==> src/rtl/lif_neuron_array.sv <==
// Array of N_CH leaky integrate-and-fire neurons with runtime threshold, leak and
// refractory configuration, a membrane readback mux and a wrapping spike counter.
module lif_neuron_array #(
  parameter int WIDTH       = 8,
  parameter int N_CH        = 4,
  parameter int REF_W       = 3,
  parameter int THRESH_INIT = 200,
  parameter int LEAK_INIT   = 1,
  parameter int REFRAC_INIT = 2,
  localparam int SEL_W      = (N_CH > 1) ? $clog2(N_CH) : 1
) (
  input  logic                  clk,
  input  logic                  rst_n,
  input  logic                  ena,
  input  logic [N_CH*WIDTH-1:0] current,
  input  logic                  cfg_we,
  input  logic [WIDTH-1:0]      cfg_threshold,
  input  logic [2:0]            cfg_leak_shift,
  input  logic [REF_W-1:0]      cfg_refrac,
  input  logic [SEL_W-1:0]      state_sel,
  output logic [N_CH-1:0]       spike_out,
  output logic [WIDTH-1:0]      state_out,
  output logic [15:0]           spike_total
);

  logic [WIDTH-1:0] threshold;
  logic [2:0]       leak_shift;
  logic [REF_W-1:0] refrac;

  logic [WIDTH-1:0] u_all [N_CH];
  logic [N_CH-1:0]  spike_next;
  logic [15:0]      spike_count;

  // Config registers only feed the neuron update on the edge after they are written.
  always_ff @(posedge clk) begin
    if (!rst_n) begin
      threshold  <= WIDTH'(THRESH_INIT);
      leak_shift <= 3'(LEAK_INIT);
      refrac     <= REF_W'(REFRAC_INIT);
    end else if (cfg_we) begin
      threshold  <= cfg_threshold;
      leak_shift <= cfg_leak_shift;
      refrac     <= cfg_refrac;
    end
  end

  for (genvar k = 0; k < N_CH; k++) begin : g_ch
    logic [WIDTH-1:0] u_q, u_d;
    logic [REF_W-1:0] r_q, r_d;
    logic             spike_d;
    logic [WIDTH-1:0] cur_k;
    logic [WIDTH-1:0] leaked;
    logic [WIDTH:0]   sum;
    logic [WIDTH-1:0] sat;
    logic             fire;

    assign cur_k  = current[k*WIDTH +: WIDTH];
    // Shifts of WIDTH or more clear u>>leak, which leaves leaked equal to u.
    assign leaked = (leak_shift == 3'd0) ? u_q : u_q - (u_q >> leak_shift);
    assign sum    = {1'b0, leaked} + {1'b0, cur_k};
    assign sat    = sum[WIDTH] ? '1 : sum[WIDTH-1:0];
    assign fire   = (sat >= threshold);

    always_comb begin
      u_d     = u_q;
      r_d     = r_q;
      spike_d = 1'b0;
      if (ena) begin
        if (r_q != '0) begin
          r_d = r_q - REF_W'(1);
          u_d = '0;
        end else if (fire) begin
          spike_d = 1'b1;
          u_d     = '0;
          r_d     = refrac;
        end else begin
          u_d = sat;
        end
      end
    end

    always_ff @(posedge clk) begin
      if (!rst_n) begin
        u_q <= '0;
        r_q <= '0;
      end else begin
        u_q <= u_d;
        r_q <= r_d;
      end
    end

    assign u_all[k]      = u_q;
    assign spike_next[k] = spike_d;
  end

  always_comb begin
    spike_count = '0;
    for (int k = 0; k < N_CH; k++) begin
      spike_count = spike_count + 16'(spike_next[k]);
    end
  end

  // The counter adds the spikes being registered this edge, so it always matches spike_out.
  always_ff @(posedge clk) begin
    if (!rst_n) begin
      spike_out   <= '0;
      spike_total <= '0;
    end else begin
      spike_out   <= spike_next;
      spike_total <= spike_total + spike_count;
    end
  end

  always_comb begin
    state_out = '0;
    if (int'(state_sel) < N_CH) begin
      state_out = u_all[state_sel];
    end
  end

endmodule

==> config.mk <==
export PLATFORM = ihp-sg13g2
export DESIGN_NAME = lif_neuron_array
export DESIGN_NICKNAME = d
export VERILOG_FILES = /design/src/rtl/lif_neuron_array.sv
export SDC_FILE = /design/constraint.sdc
export NUM_CORES = 1
export LEC_CHECK = 0
export ABC_AREA = 1
export ABC_CLOCK_PERIOD_IN_PS = 6200
export BUFFER_PORTS_ARGS = -buffer_cell sg13g2_buf_4
export CORE_MARGIN = 20
export CORE_UTILIZATION = 65
export CTS_CLUSTER_SIZE = 8
export DETAILED_ROUTE_END_ITERATION = 6
export MAX_ROUTING_LAYER = Metal4
export PLACE_DENSITY = 0.89
export SKIP_CTS_REPAIR_TIMING = 1
export SLEW_MARGIN = 20
export SYNTH_ARGS = -nofsm -noshare
export SYNTH_HDL_FRONTEND = slang
export SYNTH_SLANG_ARGS = --single-unit
==> constraint.sdc <==
create_clock -name clk -period 6.2 [get_ports clk]
set_clock_uncertainty 0.15 [all_clocks]
set_input_delay 0.31 -clock clk [delete_from_list [all_inputs] [get_ports clk]]
set_output_delay 0.31 -clock clk [all_outputs]
set_load 0.1 [all_outputs]
; Word level (Yosys, flattened, before mapping)
; Cells that the tools add are included.
[classes]
add_sub_neg = 16
order_cmp = 5
shifts = 4
mux = 39
n_bitwise = 1
n_reduce_logical = 13
[op_table]
columns = operator, count
row1 = 8-bit two-way mux, 18
row2 = 8-bit by 8-bit adder with 9-bit output, 4
row3 = 8-bit >= comparator, 4
row4 = 8-bit by 3-bit >> shifter with 8-bit output, 4
row5 = 8-bit subtractor, 4
row6 = 3-bit two-way mux, 8
row7 = 16-bit by 4-bit adder with 16-bit output, 1
row8 = 8-bit binary-select mux with 2-bit select, 1
row9 = 1-bit two-way mux, 12
row10 = 3-bit nonzero test, 4
row11 = "3-bit by 1-bit subtractor with 3-bit output, second input constant", 4
row12 = 2-bit AND reduction, 4
row13 = 2-bit nonzero test, 4
row14 = 3-bit by 1-bit adder with 4-bit output, 1
row15 = 2-bit by 1-bit adder with 3-bit output, 1
row16 = "3-bit >= comparator, second input constant", 1
row17 = 3-bit logical NOT, 1
row18 = 2-bit inverter with 3-bit output, 1
row19 = 1-bit by 1-bit adder with 2-bit output, 1
[word_totals]
regBits = 78
input_bits = 52
out_inout_bits = 28
wordCells = 91

; Depth between registers and ports, before layout
; Gate-level depths: netlist of run 1.
[logic_depth]
depth_word = 13
mapped_depth = 52
mapped_depth_nobuf = 51

; Worst setup path before layout of run 1
; No wires, ideal clock.
[synth_path]
kind = register to register
start = reg leak_shift[1]
end = reg spike_total[15]
setup_time_ps = 119
arrival_time_ps = 3603
t_required_ps = 5931
path_slack_ps = 2327
path_stages_with_launch = 45
n_path_buf = 2
synth_period_minus_slack_ps = 3873
cell_sequence = dfrbpq_1 > buf_16 > inv_8 > nor2_2 > buf_8 > nand3_1 > nor2b_2 > nand2b_2 > xnor2_1 > o21ai_1 > nand2_2 > nand3_1 > nand3_1 > nand2_1 > nand2_2 > nand2_2 > nand2_2 > nand2b_2 > (+9 left out) > nand2_2 > nand2_2 > nand2_2 > nand2_2 > nand3_1 > nand2b_2 > a21oi_1 > xnor2_1 > nor2b_2 > nor2b_2 > nor3_2 > nand4_1 > nor3_2 > nand4_1 > nor3_2 > nand2_2 > nand2b_2 > nor2b_2
[synth_between]
elab_chain_cells = 13
word_cells_on_any_way = 41
classes_between = add/sub: 12 / order compare: 4 / shift: 4 / mux: 20 / reduce/logical: 1
[synth_lines]
columns = item, line_no
row1 = "start, declared", 27  ; logic [2:0] leak_shift;
row2 = "start signal, assigned", 38  ; leak_shift <= 3'(LEAK_INIT);
row3 = "start signal, assigned", 42  ; leak_shift <= cfg_leak_shift;
row4 = 8-bit by 3-bit >> shifter with 8-bit output, 59  ; assign leaked = (leak_shift == 3'd0) ? u_q : u_q - (u_q >> leak_shift);
row5 = 8-bit subtractor, 59
row6 = 8-bit two-way mux, 59
row7 = 8-bit by 8-bit adder with 9-bit output, 60  ; assign sum = {1'b0, leaked} + {1'b0, cur_k};
row8 = 8-bit two-way mux, 61  ; assign sat = sum[WIDTH] ? '1 : sum[WIDTH-1:0];
row9 = 8-bit >= comparator, 62  ; assign fire = (sat >= threshold);
row10 = 1-bit two-way mux, 72  ; end else if (fire) begin
row11 = 1-bit two-way mux, 69  ; if (r_q != '0) begin
row12 = 1-bit two-way mux, 68  ; if (ena) begin
row13 = 1-bit by 1-bit adder with 2-bit output, 99  ; spike_count = spike_count + 16'(spike_next[k]);
row14 = 2-bit by 1-bit adder with 3-bit output, 99
row15 = 3-bit by 1-bit adder with 4-bit output *, 99
row16 = 16-bit by 4-bit adder with 16-bit output *, 110  ; spike_total <= spike_total + spike_count;
row17 = "end signal, assigned", 110
row18 = "end, declared", 23  ; output logic [15:0] spike_total
; Mark *: on every way between the ends. The rest lies on a longest branch, timed or not.
; A chain may end at the register's enable or synchronous reset.

; Worst setup path in the final report of run 1
[layout_path]
start = reg leak_shift[2]
end = reg spike_total[15]
; The elaborated chain is that of the path after synthesis.

==> impl_results.md, run 1 <==
- Total chip power: 3.80 mW
- Share of the synthesized area in compound gates (AO/OA/AOI/OAI): around 14%
- Clock network fraction of design power: 14.6%
- First-pass GRT wire length: ~46 mm
- Main synth FF type: dfrbpq_1
- Dpl ws: 1.46 ns
- Area leader, netlist: dfrbpq_1
- DRC Markers: 3
- Layout cell share with drive strength beyond 1: 17.0%
- Clock-pin slew on the worst setup and hold paths: around 0.03 ns
- Via density: 5.90
- Dpl hpwl: 23.5 mm
- Yosys warning count: 1
- Die area: 33700 µm²
- Seq/Total Area, Yosys: between 20% and 30%
- DRT Wirelength: 29.2 mm
- RD Place Congestion: 0.647
- Util after Layout: 77.7%
- Cell count after synthesis: 1137
- Commonest cells after routing, fill and taps aside: nand2_1, a21oi_1, inv_1
- Most frequent CP cell: nand2_2
- Rows: 37
- Final setup viols: 0
- Max frequency: 206 MHz
- Largest family of logic cells by synthesized area: simple AND/OR/NAND/NOR gates
- # diodes: 0
- H-tree levels: 4
- Int Pwr: just over 2 mW
- Distinct cells, synth: 34
- Initial Util: 67.1%
- DR WL/cell: around 22 µm
- Die Span Y: approximately 180 µm
- Final worst-path cycle share: 78.2%
- Syn_area_per_cell: 11.8 µm²
- Final instance area: 15500 µm²
- Clk sinks: between 70 and 80
- Final #Nets: between 1000 and 1500
- Seq pwr share: 24.7%
- DR vias: 7706
- Clk buf depth: 2
- Min setup slack post-route: 1.35 ns
- CTS buffer count: 17
- Core area: 20000 µm²
- 1st-iter DRT viols: 555
- Antenna viol nets, final: 0
- Leakage: roughly 370 nW
- Grt ovf: 0
- Status: complete, but fails checks
- Final Hold Viols: 0
- Slew HR: a little under nine tenths
- Synth top area cells: dfrbpq_1, nand2_1, nand2_2
- Worst-Skew Late Latency: 0.32 ns
- Syn Std Cell Area: 13400 µm²
- Root buf cell: buf_8
- Well-Tap Cells: 0
- CP max-delay cell: nand4_1
- Gr usage total: 16.3%
- Critical Path RT: roughly 6.2 ns
- Number of max-cap violations: 0
- Critical Path End Type: register
- Crit path kind: reg2reg
- Largest net degree at the start of global routing: 17
- TNS Setup: 0 ns
- Initial antenna violation count: 0
- Pins over their fanout limit: 1
- Worst Max-Slew Pin Slew: around 0.36 ns
- Comb pwr share: 60.7%
- XOR/XNOR Fraction of Synth Area: 7.14%
- Hold crit path type: in2reg
- Synth Register Bits: 78
- Placed cell areas: 14800 µm²
- Mux cell area share after synthesis: 0%
- Vias in the first global route: ~7500
- First-pass DRT Iterations: 7
- Fillers: 963
- I/O Pins: 80
- Area growth syn-to-layout: 15.8%
- Pwr Density: between 200 and 250 nW/µm²
- Worst EP arrival: ~4.9 ns
- CTS tree: done
- RSZ-0062 raised after global routing: false
- Die Wd: roughly 180 µm
- Largest fanout on the critical path: 8
- Simple-gate share of the synthesized area: 40.7%
- Critical Path Start Type: register
- Sw Ratio: 45.8%
- IO Port Bufs: 79
- Failing checks: design-rule violations, max-fanout violations
- Post-layout minimum cycle time: 4.85 ns
- # placed instances: 1287
- Final Non-Filler Cells: 1306
- Commonest non-fill, non-tap cell in the layout: nand2_1
- Peak supply drop: about 0.005 V
- CP peak stage delay: 0.25 ns
- Fin Hold WS: 0.0321 ns
- Top cell type's share of synthesized area: 28.5%
- Slew Viols, Final: 0
- P_sw: approximately 1.7 mW
-- critical path, delay by kind of cell (launching register included) --
kind,cells,cell delay (ns)
and+or+nand+nor,37,3.47
AOI/OAI and AO/OA,1,0.11
DFF,1,0.19
buffers and inverters,4,0.53
xor gates and xnor gates,2,0.26
-- synthesized netlist by cell type (8+ instances only) --
cell type,instances
a21oi_1,93
a22oi_1,25
and2_1,8
buf_1,34
buf_2,8
dfrbpq_1,78
inv_1,89
nand2_1,282
nand2_2,83
nand2b_1,38
nand3_1,75
nor2_1,81
nor2_2,11
nor2b_1,11
nor2b_2,10
nor3_1,23
o21ai_1,64
xnor2_1,44
xor2_1,22
-- layer usage --
layer   wire length [µm]  track usage, %  vias to the layer above
Metal1                 -               -                     3971
Metal2             14500            29.7                     3366
Metal3             12500            18.2                      369
Metal4              2250           0.295                        0
Metal5                 0               -                        -
-- path summary, 6_finish.rpt --
kind / startpoint / endpoint / slack, ns / cells past startpoint
hold reg to reg: threshold[1] / threshold[1] / 0.13 / 2
setup reg to reg: leak_shift[2] / spike_total[15] / 1.35 / 44
hold / removal: cfg_we / threshold[3] / 0.03 / 2
setup / recovery: leak_shift[2] / spike_total[15] / 1.35 / 44
-- flip-flops by register name, indices dropped and copies added, names as in the netlist --
name / count
spike_total: 16
spike_out: 4
g_ch.u_q: 32
leak_shift: 3
g_ch.r_q: 12
threshold: 8
refrac: 3
-- power by group through the flow --
| stage | sequential, mW | combinational, mW | clock (mW) |
|---|---|---|---|
| 3_5_place_dp | 0.941 | 2.24 | 0 |
| 6_report | 0.938 | 2.30 | 0.556 |
| 3_3_place_gp | 0.938 | 2.18 | 0 |
| 4_1_cts | 0.937 | 2.29 | 0.559 |
| 5_1_grt | 0.948 | 2.56 | 0.582 |
| 2_1_floorplan | 0.934 | 1.80 | 0 |
-- kinds of logic (layout without fill, tap and decap cells) --
family,Yosys count,after routing
AND/OR/NAND/NOR,643,643
AO/OA/AOI/OAI,197,197
buffers and inverters,152,244
flip-flops,78,78
XOR/XNOR,66,66
other,1,78
-- area by class of cell --
cell class	count	area, µm²	share of cell area (%)
clock buffer	17	749	4.82
clock inverter	2	10.9	0.0701
inverter	98	572	3.68
multi-input combinational	906	8320	53.6
sequential	78	3820	24.6
tie	78	566	3.64
timing repair buffer	127	1500	9.62
Power figures use the tool's default switching activity.
==> run 2, diff against run 1 <==
--- a/config.mk
+++ b/config.mk
@@ -6,14 +6,14 @@
 export NUM_CORES = 1
 export LEC_CHECK = 0
 export ABC_AREA = 1
-export ABC_CLOCK_PERIOD_IN_PS = 6200
+export ABC_CLOCK_PERIOD_IN_PS = 4100
 export BUFFER_PORTS_ARGS = -buffer_cell sg13g2_buf_4
 export CORE_MARGIN = 20
-export CORE_UTILIZATION = 65
+export CORE_UTILIZATION = 56
 export CTS_CLUSTER_SIZE = 8
 export DETAILED_ROUTE_END_ITERATION = 6
 export MAX_ROUTING_LAYER = Metal4
-export PLACE_DENSITY = 0.89
+export PLACE_DENSITY = 0.81
 export SKIP_CTS_REPAIR_TIMING = 1
 export SLEW_MARGIN = 20
 export SYNTH_ARGS = -nofsm -noshare
==> constraint.sdc (replaced) <==
create_clock -name clk -period 4.1 [get_ports clk]
set_clock_uncertainty 0.15 [all_clocks]
set_input_delay 0.205 -clock clk [delete_from_list [all_inputs] [get_ports clk]]
set_output_delay 0.205 -clock clk [all_outputs]
set_load 0.1 [all_outputs]
==> run 2 against run 1 <==
Via count up 4.1%; combinational power up 66%; highest routed layer unchanged; non-clock buffer count up 92; critical path type unchanged; first-iteration DRC count down 14%; largest cell class unchanged; the run ends with max-fanout violations, negative setup slack unresolved; sequential cell count unchanged; sequential share of layout area down 1.4 points; utilization down 7.0 points; die area up 12%; design area up 6.3%.
==> impl_results.md, run 2 (same netlist as run 1, synthesis figures left out) <==
- Number of flip-flops in the largest register: 32
- Failing checks: max-fanout violations, negative setup slack
- Largest net degree at the start of global routing: 17
- Rows: 40
- Clk sinks: 78
- Final Hold Viols: 0
- TNS Setup: -0.977 ns
- Vias in the first global route: 7487
- Die area: 37900 µm²
- Post-layout minimum cycle time: 4.33 ns
- Die Wd: 195 µm
- # placed instances: 1328
- DRT Wirelength: just over 30 mm
- First-pass GRT wire length: 46.3 mm
- Well-Tap Cells: 0
- Final #Nets: 1450
- Max frequency: 231 MHz
- Final setup viols: 7
- Number of max-cap violations: 0
- Worst Max-Slew Pin Slew: between 0.3 and 0.4 ns
- RD Place Congestion: 0.684
- Final worst-path cycle share: 106%
- Util after Layout: around 70%
- Critical Path Start Type: register
- Clock-pin slew on the worst setup and hold paths: 0.03 ns
- Worst EP arrival: 4.35 ns
- Antenna viol nets, final: 0
- CP max-delay cell: dfrbpq_2
- IO Port Bufs: 79
- Fin Hold WS: between 0.003 and 0.004 ns
- DR WL/cell: 21.6 µm
- I/O Pins: 80
- Crit path kind: reg2reg
- Slew Viols, Final: 0
- CTS tree: done
- Pwr Density: about 370 nW/µm²
- Dpl hpwl: about 24 mm
- Most frequent CP cell: nand2_2
- Root buf cell: buf_8
- Via density: 5.74
- Largest fanout on the critical path: 6
- Clk buf depth: 2
- Leakage: 537 nW
- Status: complete, but fails checks
- Gr usage total: between 10% and 20%
- Peak supply drop: 0.0122 V
- DR vias: 8020
- DRC Markers: 0
- H-tree levels: 4
- Hold crit path type: in2reg
- Fillers: ~1200
- RSZ-0062 raised after global routing: true
- Largest register by flop count: g_ch.u_q
- Pins over their fanout limit: 1
- Top flop regs: g_ch.u_q: 32 flops, spike_total: 16 flops, g_ch.r_q: 12 flops
- Commonest cells after routing, fill and taps aside: nand2_1, buf_1, nand2_2
- Min setup slack post-route: -0.227 ns
- Final Non-Filler Cells: roughly 1400
- CTS buffer count: 17
- First-pass DRT Iterations: 5
- 1st-iter DRT viols: 479
- CP peak stage delay: 0.22 ns
- Core area: roughly 23000 µm²
- Die Span Y: 195 µm
- Commonest non-fill, non-tap cell in the layout: nand2_1
- Worst-Skew Late Latency: 0.30 ns
- Area growth syn-to-layout: 23.1%
- # diodes: 0
- Critical Path RT: 4.13 ns
- Critical Path End Type: register
- Slew HR: 85.7%
- Layout cell share with drive strength beyond 1: 19.5%
- Initial Util: 57.4%
- Initial antenna violation count: 0
- Dpl ws: -0.232 ns
- Grt ovf: 0
run 2: cell types whose count changed in the layout (fill, tap and decap cells not counted), sizes merged:
cell	previous run	this run
buf	144	228
dlygate4sd3	0	8
run 2: power breakdown:
group          internal, mW  total (mW)  switching, mW
combinational          1.43        3.82           2.39
clock                 0.585       0.836          0.251
sequential             1.28        1.39          0.118
total                  3.29        6.05           2.76
run 2: final cells by class:
class	count	area, µm²	area share [%]
timing repair buffer	219	2340	14.2
clock buffer	17	749	4.54
tie	78	566	3.43
clock inverter	2	10.9	0.0659
sequential	78	3830	23.2
multi-input combinational	906	8450	51.1
inverter	98	575	3.48
run 2: worst paths after layout:
kind / startpoint / end / slack [ns] / cells after the start
setup / recovery: leak_shift[1] / spike_total[15] / -0.23 / 42
setup reg to reg: leak_shift[1] / spike_total[15] / -0.23 / 42
hold / removal: cfg_threshold[0] / threshold[0] / 0.004 / 3
hold reg to reg: g_ch[3].r_q[0] / g_ch[3].r_q[0] / 0.16 / 2
run 2: metrics by stage:
step | area (µm²) | total power, mW
after global routing | 16500 | 6.48
after detailed placement | 15100 | 4.92
after floorplan | 14000 | 4.13
after global placement | 15100 | 4.84
after CTS | 15900 | 5.79
final | 16500 | 6.05
run 2: routing by layer:
metal	wire length, µm	track usage, %	vias to the layer above
Metal5	0	-	-
Metal4	1920	0.268	0
Metal3	13400	16.7	338
Metal2	15000	24.9	3513
Metal1	-	-	4169
run 2: critical path, delay by kind of cell, from the launching register on:
| kind | cells | cell delay, ns |
|---|---|---|
| compound gates | 5 | 0.56 |
| xor+xnor | 1 | 0.10 |
| buf+inv | 2 | 0.19 |
| flops | 1 | 0.22 |
| simple gates | 34 | 2.98 |
==> run 3, diff against run 2 <==
--- a/config.mk
+++ b/config.mk
@@ -7,14 +7,15 @@
 export LEC_CHECK = 0
 export ABC_AREA = 1
 export ABC_CLOCK_PERIOD_IN_PS = 4100
-export BUFFER_PORTS_ARGS = -buffer_cell sg13g2_buf_4
 export CORE_MARGIN = 20
-export CORE_UTILIZATION = 56
+export CORE_UTILIZATION = 59
 export CTS_CLUSTER_SIZE = 8
 export DETAILED_ROUTE_END_ITERATION = 6
+export DONT_BUFFER_PORTS = 1
 export MAX_ROUTING_LAYER = Metal4
 export PLACE_DENSITY = 0.81
 export SKIP_CTS_REPAIR_TIMING = 1
+export SKIP_LAST_GASP = 1
 export SLEW_MARGIN = 20
 export SYNTH_ARGS = -nofsm -noshare
 export SYNTH_HDL_FRONTEND = slang
==> run 3 against run 2 <==
The run still ends with max-fanout violations, negative setup slack unresolved; first-iteration DRC count is 0.63% lower; utilization fell by 0.99 points; non-clock buffer count down 86; combinational power decreased by 5.2%; clock-buffer cell count unchanged; design area decreased by 6.6%; fmax decreased by 3.5%; worst setup slack got worse by 0.16 ns; largest cell class unchanged.
==> impl_results.md, run 3 (same netlist as run 1, synthesis figures left out) <==
- Root buf cell: buf_8
- Endpoint, Worst Hold: g_ch[2].u_q[7]
- Top flop regs: g_ch.u_q: 32 flops, spike_total: 16 flops, g_ch.r_q: 12 flops
- CTS buffer count: 17
- Crit path buf inv count: 6
- Failing checks: max-fanout violations, negative setup slack
- Area growth syn-to-layout: 15.1%
- Clock network fraction of design power: 14.2%
- Final Hold Viols: 0
- Grt ovf: 0
- Sw Ratio: around 46%
- Dpl hpwl: ~24 mm
- Final Non-Filler Cells: roughly 1300
- DRC Markers: 0
- Metal2 Track Usage GR: 25.5%
- DR WL/cell: 23.5 µm
- Antenna viol nets, final: 0
- Status: complete, but fails checks
- Worst reg2reg setup slack: -0.39 ns
- Number of max-cap violations: 0
- Gr usage total: 14.8%
- Most frequent CP cell: nand2_2
- Layout cell share with drive strength beyond 1: 13.9%
- CP max-delay cell: dfrbpq_2
- Peak supply drop: ~0.0056 V
- Family with the most delay on the worst path: simple AND/OR/NAND/NOR gates
- Rows: 39
- Well-Tap Cells: 0
- Die Wd: 191 µm
- Slew HR: 61.7%
- Largest fanout on the critical path: 7
- IO Port Bufs: 0
- Util after Layout: 69.7%
- Max frequency: 223 MHz
- Hold Path Origin: ena
- CP peak stage delay: 0.24 ns
- DR vias: 7768
- Critical Path RT: about 4.1 ns
- Clk sinks: just under 80
- Final #Nets: between 1000 and 1500
- Critical Path End Type: register
- Core area: 22100 µm²
- Placed cell areas: between 10000 and 15000 µm²
- H-tree levels: 4
- I/O Pins: 80
- Hold depth: 3
- Min setup slack post-route: -0.386 ns
- RD Place Congestion: around 0.68
- First-pass GRT wire length: 45.1 mm
- Worst-Skew Late Latency: 0.29 ns
- Leakage: around 510 nW
- Vias in the first global route: 7228
- Routing usage on Metal4: less than 1%
- Number of flip-flops in the largest register: 32
- Die area: 36400 µm²
- Int Pwr: 3.24 mW
- Critical Path Start Type: register
- Worst EP arrival: 4.51 ns
- Reg2Reg Depth: 43
- Seq pwr share: approximately 25%
- RSZ-0062 raised after global routing: true
- Fillers: 1143
- Die Span Y: 191 µm
- DRT Wirelength: 30.9 mm
- CTS tree: done
- Via density: 5.92
- P_sw: ~2.7 mW
- Pins over their fanout limit: 3
- Reg-to-Reg End: spike_total[15]
- Initial Util: 60.6%
- Hold crit path type: in2reg
- Final worst-path cycle share: 109%
- Post-layout minimum cycle time: around 4.5 ns
- Metal3 Resource Use GR: roughly 18%
- Pwr Density: approximately 390 nW/µm²
- Crit path kind: reg2reg
- Commonest cells after routing, fill and taps aside: nand2_1, buf_1, nand2_2
- Final setup viols: 7
- Total chip power: 5.95 mW
- GRT Max-Usage Layer: Metal2
- Reg2reg start: leak_shift[0]
- Comb pwr share: 60.8%
- 1st-iter DRT viols: 476
- First-pass DRT Iterations: 4
- # placed instances: between 1000 and 1500
- Commonest non-fill, non-tap cell in the layout: nand2_1
- Slew Viols, Final: 0
- Clock-pin slew on the worst setup and hold paths: 0.03 ns
- Largest net degree at the start of global routing: 19
- Initial antenna violation count: 0
- # diodes: 0
- Largest register by flop count: g_ch.u_q
- Clk buf depth: 2
- Worst Max-Slew Pin Slew: 0.961 ns
- Final instance area: 15400 µm²
-- run 3: cell types whose count changed in the layout (fill, tap and decap cells not counted), moves of 3 or more --
cell / change
nand2_2: -6
buf_1: -17
buf_4: -78
dlygate4sd3_1: +15
nor2_2: -3
nor2_1: +3
buf_2: -7
nand2_1: +6
-- run 3: final cells by class --
class | count | area, µm² | share of cell area, %
Clock buffer | 17 | 749 | 4.85
Clock inverter | 2 | 10.9 | 0.0705
Inverter | 98 | 577 | 3.74
Multi-Input combinational cell | 906 | 8410 | 54.5
Sequential cell | 78 | 3830 | 24.8
Tie cell | 78 | 566 | 3.67
Timing Repair Buffer | 133 | 1290 | 8.38
-- run 3: power by group through the flow --
stage               registers (mW)  clock network (mW)  logic, mW
CTS                           1.48               0.850       3.30
global placement              1.49                   0       3.18
floorplan                     1.41                   0       2.72
finish                        1.49               0.847       3.62
detailed placement            1.49                   0       3.27
global route                  1.50               0.883       3.99
-- run 3: worst min-delay path, cell delays in order --
cell and delay (ns):
inv_1 0.07, nand2_1 0.06, a21oi_1 0.06
-- run 3: how the worst max path moves through the flow --
| stage | endpoint | startpoint | cells past startpoint | slack, ns |
|---|---|---|---|---|
| CTS | spike_total[15] | leak_shift[0] | 43 | -0.29 |
| detailed placement | spike_total[15] | leak_shift[0] | 43 | -0.27 |
| global route | spike_total[15] | leak_shift[0] | 43 | -0.77 |
| floorplan | spike_total[15] | leak_shift[1] | 44 | 0.23 |
| finish | spike_total[15] | leak_shift[0] | 43 | -0.39 |
| global placement | spike_total[15] | leak_shift[0] | 43 | -0.05 |
-- run 3: layer usage --
layer	share of wire, %	wire length, µm
Metal2	50	15600
Metal3	45	13700
Metal4	5.0	1540
Metal5	0	0
-- run 3: through the flow --
stage | hold WS (ns) | TNS, ns | setup WS (ns)
floorplan | 0.131 | 0 | 0.227
global placement | 0.134 | -0.121 | -0.0542
detailed placement | 0.146 | -1.19 | -0.272
CTS | -0.170 | -1.27 | -0.287
global route | 0.0167 | -5.86 | -0.766
finish | 0.000869 | -2.02 | -0.386
